<file path="src/rtl/pla_cmd_encoder.sv">
// pla_cmd_encoder: serialises a decoded control-request vector into 8-bit
// code words, lowest request index first, over valid/ready handshakes.
//
//   state  | meaning
//   -------+---------------------------------------------------------------
//   S_IDLE | ready for a new request vector; no code word presented
//   S_EMIT | presenting code words from the pending mask, one per transfer
//
// Code word layout: [7]=last, [6:5]=2'b00, [4:0]=request index.
// Bit 0 of the request vector is reserved. It is never emitted, and it
// raises the sticky err_rsvd flag. A vector with no emittable bits still
// produces one marker word 8'h80, so every accepted vector yields a "last".
module pla_cmd_encoder #(
  parameter int VEC_W = 31,
  parameter int CNT_W = 16
) (
  input  logic             clk,
  input  logic             rst,
  input  logic             in_valid,
  output logic             in_ready,
  input  logic [VEC_W-1:0] in_vec,
  output logic             out_valid,
  input  logic             out_ready,
  output logic [7:0]       out_code,
  output logic [CNT_W-1:0] vec_count,
  output logic             err_rsvd
);

  typedef enum logic {S_IDLE, S_EMIT} state_t;

  localparam logic [VEC_W-1:0] ONE = VEC_W'(1);

  state_t           r_state;
  state_t           w_state_nxt;
  logic [VEC_W-1:0] r_pending;
  logic [7:0]       r_code;
  logic [7:0]       w_code_nxt;
  logic [CNT_W-1:0] r_count;
  logic             r_err;
  logic             w_accept;
  logic             w_xfer;
  logic             w_last;
  logic [VEC_W-1:0] w_captured;
  logic [VEC_W-1:0] w_remaining;

  // Lowest set index of the mask; last when at most one bit is set
  // (an empty mask encodes as the 8'h80 marker).
  function automatic logic [7:0] f_encode(input logic [VEC_W-1:0] p);
    logic [4:0] idx;
    idx = '0;
    for (int i = VEC_W - 1; i >= 0; i--) begin
      if (p[i]) idx = 5'(i);
    end
    f_encode = {((p & (p - ONE)) == '0), 2'b00, idx};
  endfunction

  assign w_accept    = (r_state == S_IDLE) && in_valid;
  assign w_xfer      = (r_state == S_EMIT) && out_ready;
  assign w_last      = r_code[7];
  assign w_captured  = in_vec & ~ONE;
  assign w_remaining = r_pending & ~(ONE << r_code[4:0]);

  // Next state and next registered code word.
  always_comb begin
    w_state_nxt = r_state;
    w_code_nxt  = r_code;
    case (r_state)
      S_IDLE: begin
        if (w_accept) begin
          w_state_nxt = S_EMIT;
          w_code_nxt  = f_encode(w_captured);
        end
      end
      S_EMIT: begin
        if (w_xfer) begin
          if (w_last) begin
            w_state_nxt = S_IDLE;
            w_code_nxt  = 8'h00;
          end else begin
            w_code_nxt  = f_encode(w_remaining);
          end
        end
      end
      default: begin
        w_state_nxt = S_IDLE;
        w_code_nxt  = 8'h00;
      end
    endcase
  end

  // State register.
  always_ff @(posedge clk or posedge rst) begin
    if (rst) r_state <= S_IDLE;
    else     r_state <= w_state_nxt;
  end

  // Pending mask, code word, vector counter and sticky reserved-bit flag.
  always_ff @(posedge clk or posedge rst) begin
    if (rst) begin
      r_pending <= '0;
      r_code    <= 8'h00;
      r_count   <= '0;
      r_err     <= 1'b0;
    end else begin
      r_code <= w_code_nxt;
      if (w_accept)    r_pending <= w_captured;
      else if (w_xfer) r_pending <= w_remaining;
      if (w_xfer && w_last)      r_count <= r_count + CNT_W'(1);
      if (w_accept && in_vec[0]) r_err   <= 1'b1;
    end
  end

  assign in_ready  = (r_state == S_IDLE);
  assign out_valid = (r_state == S_EMIT);
  assign out_code  = r_code;
  assign vec_count = r_count;
  assign err_rsvd  = r_err;

endmodule

</file>
<file path="config.mk">
export PLATFORM = ihp-sg13g2
export DESIGN_NAME = pla_cmd_encoder
export DESIGN_NICKNAME = d
export VERILOG_FILES = /design/src/rtl/pla_cmd_encoder.sv
export SDC_FILE = /design/constraint.sdc
export NUM_CORES = 1
export LEC_CHECK = 0
export BUFFER_PORTS_ARGS = -buffer_cell sg13g2_buf_1
export CORE_UTILIZATION = 55
export CTS_BUF_LIST = sg13g2_buf_4 sg13g2_buf_8 sg13g2_buf_16
export CTS_CLUSTER_DIAMETER = 100
export CTS_CLUSTER_SIZE = 7
export DETAILED_ROUTE_END_ITERATION = 10
export PLACE_DENSITY_LB_ADDON = 0.3
export SETUP_SLACK_MARGIN = 0.1
export SLEW_MARGIN = 5
export SYNTH_ARGS = -nofsm -noshare
export SYNTH_HDL_FRONTEND = slang
export SYNTH_SLANG_ARGS = --single-unit
</file>
<file path="constraint.sdc">
create_clock -name clk -period 5.94 [get_ports clk]
set_clock_uncertainty 0.2 [all_clocks]
set_input_delay 0.297 -clock clk [delete_from_list [all_inputs] [get_ports clk]]
set_output_delay 0.297 -clock clk [all_outputs]
set_load 0.01 [all_outputs]
</file>
* Word level (Yosys, flattened, before mapping)
Index checks and enable logic that the tools add are counted.
** Cells by class
- Equal/unequal tests :: 2
- Bitwise gates (word level) :: 5
- Muxes and demuxes :: 71
- Add/sub/neg operators :: 3
- Reductions and logical operators :: 8
- Shifts and indexed selects :: 1
** Operator list (number)
- $mux 5 :: 61
- $and 31x31->31 :: 3
- $logic_not 31->1 :: 2
- $mux 31 :: 2
- $sub 31x1->31 const B :: 2
- $not 31->31 :: 1
- $shl 1x5->31 const A :: 1
- $mux 8 :: 3
- $add 16x1->16 const B :: 1
- $pmux 8 s2 :: 1
- $logic_and 1x1->1 :: 4
- $ne 2x1->1 const B :: 2
- $mux 1 :: 3
- $pmux 1 s2 :: 1
- $reduce_and 2->1 :: 1
- $reduce_bool 2->1 :: 1
- $not 1->1 :: 1
** Word-level totals
- Register bits after elaboration :: 57
- Bits of input ports :: 35
- Output and inout bits :: 27
- Word-level logic and storage cells :: 95

* Logic depth before layout (Yosys ltp)
Gate-level depths: netlist of the first run.
- Depth in word-level cells :: 37
- Gate-level depth with buffers :: 12
- Depth with buffers taken out :: 9

* Worst setup path before layout of the first run
OpenSTA, ideal clock, no wires.
- Kind :: in2reg
- Start point :: input port out_ready
- End point :: register r_count[15], in the netlist vec_count[15]
- Arrival :: 1.699 ns
- Stages on the path :: 12
- Data required time :: 5.617 ns
- Path slack :: 3.918 ns
- Path buffers :: 3
- Setup time :: 0.123 ns
- Cell sequence :: and2_1 > and3_1 > buf_1 > nand4_1 > nor2_2 > and3_1 > buf_2 > and4_1 > buf_2 > and4_1 > nand3_1 > xnor2_1
** Between the ends
- Word-level cells in the longest chain between the ends :: 2
** Ends and longest elaborated chain
- from (decl) :: line 23 : input logic out_ready,
- $logic_and 1x1->1 :: line 58 : assign w_xfer = (r_state == S_EMIT) && out_ready;
- $logic_and 1x1->1 :: line 108 : if (w_xfer && w_last) r_count <= r_count + CNT_W'(1);
- to (signal assigned) :: line 108
- to (decl) :: line 38 : logic [CNT_W-1:0] r_count;
No other way between the ends.
A chain may end at the register's enable or synchronous reset.

* Final worst setup path of the first run
- Start point :: register r_code[1], in the netlist out_code[1]
- End point :: register r_code[7], in the netlist out_code[7]
** Between the ends
- Word-level cells in the longest chain between the ends :: 9
** Ends and longest elaborated chain
- from (decl) :: line 36 : logic [7:0] r_code;
- from (signal assigned) :: line 105 : r_code <= w_code_nxt;
- $shl 1x5->31 (*) :: line 61 : assign w_remaining = r_pending & ~(ONE << r_code[4:0]);
- $not 31->31 (*) :: line 61
- $and 31x31->31 (*) :: line 61
- $sub 31x1->31 :: line 54 : f_encode = {((p & (p - ONE)) == '0), 2'b00, idx};
- $and 31x31->31 (*) :: line 54
- $logic_not 31->1 (*) :: line 54
- $mux 8 (*) :: line 76 : if (w_last) begin
- $mux 8 (*) :: line 75 : if (w_xfer) begin
- $pmux 8 s2 (*) :: line 67 : case (r_state)
Every way passes the cells marked *; elsewhere a longest branch is shown, timed or not. The select of a mux whose other input is x is not followed.

==> impl_metrics.toml, run 1 <==
[flow_run]
drv_cap = 0

[drt]
metal2_length_um = 8912
drtPass1Iterations = 5
drc = 0
wl_per_cell_um = 26.32
drt_wl_total_um = 19240
wl_metal3_um = 8635
vias_per_cell = 7.140
wl_metal4_um = 1618
vias = 5219
ant_nets = 0
drtIter0Drc = 428

[clock_network]
postCtsResizedCells = 0
cts_sinks = 55
cts_tree = "built"
cts_buffers = 9
clk_latency_ns = 0.23
hold_buffers = 0
htreeDepth = 3
cts_max_path_buffers = 2
cts_setup_buffers = 0
clk_pin_slew_ns = 0.05
clock-root-buffer = "buf_4"

[cells_and_area]
n_antenna_cell = 0
final_cells = 731
fin_util_pct = 59.00
nets = 767
final_layout_size_suffix_gt1_share_pct = 1.778
area_growth_pct = 4.906
n_fill_cell = 845

[die]
start_util_pct = 56.24
die_w_um = 158.3
io_pins = 62
die_h_um = 158.3
rows = 32
core_um2 = 14860
taps = 0
dieArea_um2 = 25050

[yosys]
synth_top_area_cell = "dfrbpq_1"
netlist_top_cells_count = "137 x o21ai_1, 77 x nand2_1, 55 x dfrbpq_1, 52 x nor2_1, 40 x a21oi_1"
syn-cell-area_um2 = 8359
synth_top_area_share_pct = 32.24
yosysMostFrequentCell = "o21ai_1"
synth_area_leaders = "dfrbpq_1 32%, o21ai_1 15%, nand2_1 6.7%"
ys_ff_latch = 55
seq_area_frac_synth_pct = 32.24
synth.avg_cell_area_um2 = 12.46
ys.flop_type = "dfrbpq_1"
synth_cells = 671
ys_warn_count = 1
yosys.cell_types.count = 33

[grt]
grt_usage_pct = 10.41
grt_max_degree = 9
antenna_found_initial = 0
overflow = 0
grt_pass1_wl_um = 30190
grt_pass1_vias = 4855

[worst_setup_path]
end_kind = "register"
critPathRequiredTime_ns = 5.85
startpoint_type = "register"
worstPathArrival_ns = 2.58
path_max_fanout = 8
criticalPathCategory = "register to register"

[timing]
setup_violations = 0
slew_viol_final = 0
rsz0062_at_grt = "no"
holdWs_ns = 0.04428
period_share_pct = 44.99
fmax_mhz = 374.2
maxSlewHeadroom_pct = 84.12
timing.setup.tns_ns = 0
hold_violations = 0
tightest_slew_ns = 0.3981
drv_fanout = 0
finalCriticalPeriod_ns = 2.672

[placement]
gp_congestion = 0.5856
dp_hpwl_um = 15680
placedCellCount = 721
portBuffers = 59

[run_status]
outcome = "finished clean"

[pwr]
peakVddDrop_uv = 2668
total_power_uw = 1716
cellLeakagePower_uw = 0.4122
powerDensity_nw_per_um2 = 195.6

[worst_hold_path]
hold_class = "input port to register"
[worst paths after layout]
kind	start	endpoint	slack [ns]	cells past startpoint
max	out_code[1]	out_code[7]	3.27	11
max reg2reg	out_code[1]	out_code[7]	3.27	11
min in group asynchronous	rst	vec_count[1]	0.22	2
max in group asynchronous	rst	r_pending[30]	4.56	5
min	in_vec[0]	err_rsvd	0.04	2
min reg2reg	r_pending[0]	r_pending[0]	0.09	1
[cell families (layout without fill, tap and decap cells)]
logic type | after synthesis | count (layout) | synth area share, %
and+or+nand+nor | 304 | 304 | 32.15
AOI/OAI and AO/OA | 206 | 206 | 23.55
buffers and inverters | 81 | 140 | 7.467
DFF | 55 | 55 | 32.24
xor gates and xnor gates | 16 | 16 | 2.779
muxes | 8 | 8 | 1.737
other | 1 | 2 | 0.08683
[worst max-delay path, stage by stage, from the launching register on]
cell	delay, ns
dfrbpq_1	0.24
buf_1	0.16
buf_1	0.16
or2_1	0.24
o21ai_1	0.25
nand2_2	0.14
or3_1	0.26
nor4_2	0.25
and2_1	0.14
a21oi_1	0.08
nor4_1	0.26
a21o_1	0.17
[report_power, final]
group,internal (uW),switching (uW),total (uW)
Sequential,647,84.6,732
Combinational,310,542,852
Clock,56.4,74.6,131
[layout make-up]
type / instances / area (um2) / share of cell area [%]
inverters: 29 / 157.9 / 1.800
clock buffers: 9 / 130.6 / 1.490
multi-input cells: 534 / 5033 / 57.40
clock inverters: 1 / 5.443 / 0.06207
flip-flops and latches: 55 / 2694 / 30.73
tie cells: 2 / 14.52 / 0.1655
repair buffers: 101 / 733.0 / 8.359
[state kept, by name, summed over array words and instances, names as in the netlist]
signal	flops
err_rsvd	1
out_code	6
out_valid	1
r_pending	31
vec_count	16
[stage by stage]
stage / area, um2 / setup WS (ns)
floorplan: 8366 / 3.918
finish: 8769 / 3.268
detailed placement: 8633 / 3.373
CTS: 8769 / 3.325
global placement: 8633 / 3.321
global route: 8769 / 3.088
[cells in the final DEF, fill, tap and decap left out, types with 8 or more instances in the layout]
cell type | netlist | layout
nor3_1 | 16 | 16
buf_1 | 34 | 101
nand2_1 | 77 | 77
nor2_1 | 52 | 52
and2_1 | 9 | 9
xnor2_1 | 11 | 11
a22oi_1 | 11 | 11
mux2_1 | 8 | 8
o21ai_1 | 137 | 137
nand4_1 | 12 | 12
a221oi_1 | 8 | 8
inv_1 | 29 | 30
nand3_1 | 35 | 35
nor2b_1 | 14 | 14
nand2b_1 | 29 | 29
nand3b_1 | 8 | 8
a21o_1 | 10 | 10
dfrbpq_1 | 55 | 55
nor4_1 | 18 | 18
or2_1 | 16 | 16
a21oi_1 | 40 | 40
buf_4 | 5 | 9
[routing by layer]
metal   vias up  track usage (%)  part of all wire (%)
Metal5        -                0                  0.38
Metal4       10           0.3482                   8.4
Metal3      286            16.31                    45
Metal2     2415            26.08                    46
Metal1     2508                -                     -
No activity file was read; power rests on OpenSTA's default activity.
==> run 2: changes to the inputs <==
Clock period 5.94 ns to 2.7 ns, I/O delays scaled along.
==> impl_metrics.toml, run 2 (synthesis gave the netlist of run 1 again) <==
[worst_hold_path]
hold_class = "input port to asynchronous set/reset pin"

[timing]
fmax_mhz = 403.0
timing.setup.tns_ns = 0
setup_violations = 0
finalCriticalPeriod_ns = 2.481
fin_ws_ns = 0.2188
slew_viol_final = 0
period_share_pct = 91.90
rsz0062_at_grt = "no"
hold_violations = 0
maxSlewHeadroom_pct = 82.67
drv_fanout = 0
tightest_slew_ns = 0.4344

[cells_and_area]
mostFrequentLayoutCells = "137 x o21ai_1, 105 x buf_1, 77 x nand2_1"
multi_input_area_um2 = 5044
largest_reg_flops = 31
final_layout_size_suffix_gt1_share_pct = 2.208
design_area_um2 = 9359
largest_register = "r_pending"
n_antenna_cell = 0
n_fill_cell = 795
nets = 806
area_growth_pct = 11.96
seq_area_um2 = 2694
layout_commonest_cell = "o21ai_1"
final_cells = 770

[placement]
gp_congestion = 0.5253
portBuffers = 59
placedCellCount = 725
dpl-instance-area_um2 = 8666
dp_slack_ns = 0.2347
dp_hpwl_um = 15850

[clock_network]
clk_pin_slew_ns = 0.05
cts_buffers = 9
cts_tree = "built"
cts_sinks = 55
clk_latency_ns = 0.23
htreeDepth = 3
clock-root-buffer = "buf_4"
cts_max_path_buffers = 2

[worst_setup_path]
end_kind = "register"
startpoint_type = "register"
cpPeakStageDelay_ns = 0.27
critPathRequiredTime_ns = 2.61
worstPathArrival_ns = 2.39
cpMaxStageDelayCell = "nor4_2"
path_max_fanout = 7
criticalPathCategory = "register to register"
cp_cell_sequence = "buf_1 > or3_1 > o21ai_1 > nand2_2 > or3_1 > nor4_2 > nand4_1 > a21o_1 > a221oi_1 > a21o_1"

[die]
rows = 32
start_util_pct = 56.24
taps = 0
die_w_um = 158.3
io_pins = 62
core_um2 = 14860
dieArea_um2 = 25050
die_h_um = 158.3

[run_status]
outcome = "finished clean"

[drt]
ant_nets = 0
wl_per_cell_um = 25.96
drtPass1Iterations = 5
drc = 0
drt_wl_total_um = 19990
drtIter0Drc = 543
vias = 5418
vias_per_cell = 7.036

[grt]
top_usage_layer = "Metal2"
grt_pass1_vias = 5013
antenna_found_initial = 0
grt_max_degree = 9
grt.metal4_usage_pct = 0.9712
gr-usage-metal3_pct = 16.18
overflow = 0
grt_pass1_wl_um = 31400
gr-usage-metal2_pct = 27.65
grt_usage_pct = 10.85

[pwr]
peakVddDrop_uv = 13200
cellLeakagePower_uw = 0.3905
powerDensity_nw_per_um2 = 412.5

[flow_run]
drv_cap = 0
[run 2: changes by cell type in the layout (fill, tap and decap cells not counted)]
| cell | before | now |
|---|---|---|
| buf_1 | 101 | 105 |
| buf_2 | 0 | 3 |
| nor4_1 | 18 | 17 |
| nor4_2 | 1 | 2 |
| dlygate4sd3_1 | 0 | 32 |
[run 2: path summary, 6_finish.rpt]
| kind | slack [ns] | from | depth (start not counted) | to |
|---|---|---|---|---|
| setup / recovery | 0.22 | out_code[4] | 10 | out_code[7] |
| hold / removal | 0.03 | rst | 2 | r_pending[6] |
| setup reg to reg | 0.22 | out_code[4] | 10 | out_code[7] |
| hold reg to reg | 0.09 | vec_count[15] | 1 | vec_count[15] |
| max in group asynchronous | 1.60 | rst | 5 | r_pending[14] |
| min in group clk | 0.04 | out_ready | 4 | r_pending[1] |
[run 2: worst max-delay path, delay by kind of cell, from the launching register on]
| kind | cells | cell delay (ns) |
|---|---|---|
| flops | 1 | 0.23 |
| buf+inv | 1 | 0.16 |
| compound gates | 4 | 0.71 |
| simple gates | 5 | 1.09 |
[run 2: repair_timing]
| item | in CTS | in global routing |
|---|---|---|
| resized for setup | 0 | 1 |
| setup buffers | 0 | 3 |
| endpoints found under the hold margin | 32 | 0 |
| setup endpoints to repair | 0 | 1 |
| hold buffers | 32 | 0 |
[run 2: per-layer routing]
| layer | up-vias | wire length, um |
|---|---|---|
| Metal5 | - | 20 |
| Metal4 | 6 | 1778 |
| Metal3 | 340 | 8700 |
| Metal2 | 2489 | 9493 |
| Metal1 | 2583 | - |
[run 2: power by group]
part,switching [uW],total [uW],internal (uW)
clock,163,288,124
combinational,1240,1960,722
sequential,186,1610,1420
[run 2: area by class of cell]
| type | count | share of cell area (%) |
|---|---|---|
| Clock buffer | 9 | 1.396 |
| Sequential cell | 55 | 28.79 |
| Timing Repair Buffer | 140 | 14.02 |
| Clock inverter | 1 | 0.05816 |
| Multi-Input combinational cell | 534 | 53.90 |
| Inverter | 29 | 1.687 |
| Tie cell | 2 | 0.1551 |
[run 2: metrics by stage]
step                hold WS (ns)  utilization (%)  total power [uW]
detailed placement       0.07548            58.30              3477
CTS                      0.02838            62.73              3790
global route             0.02320            62.96              4106
floorplan                0.03057                -              3026
global placement         0.06880            58.30              3428
finish                   0.03413            62.96              3860
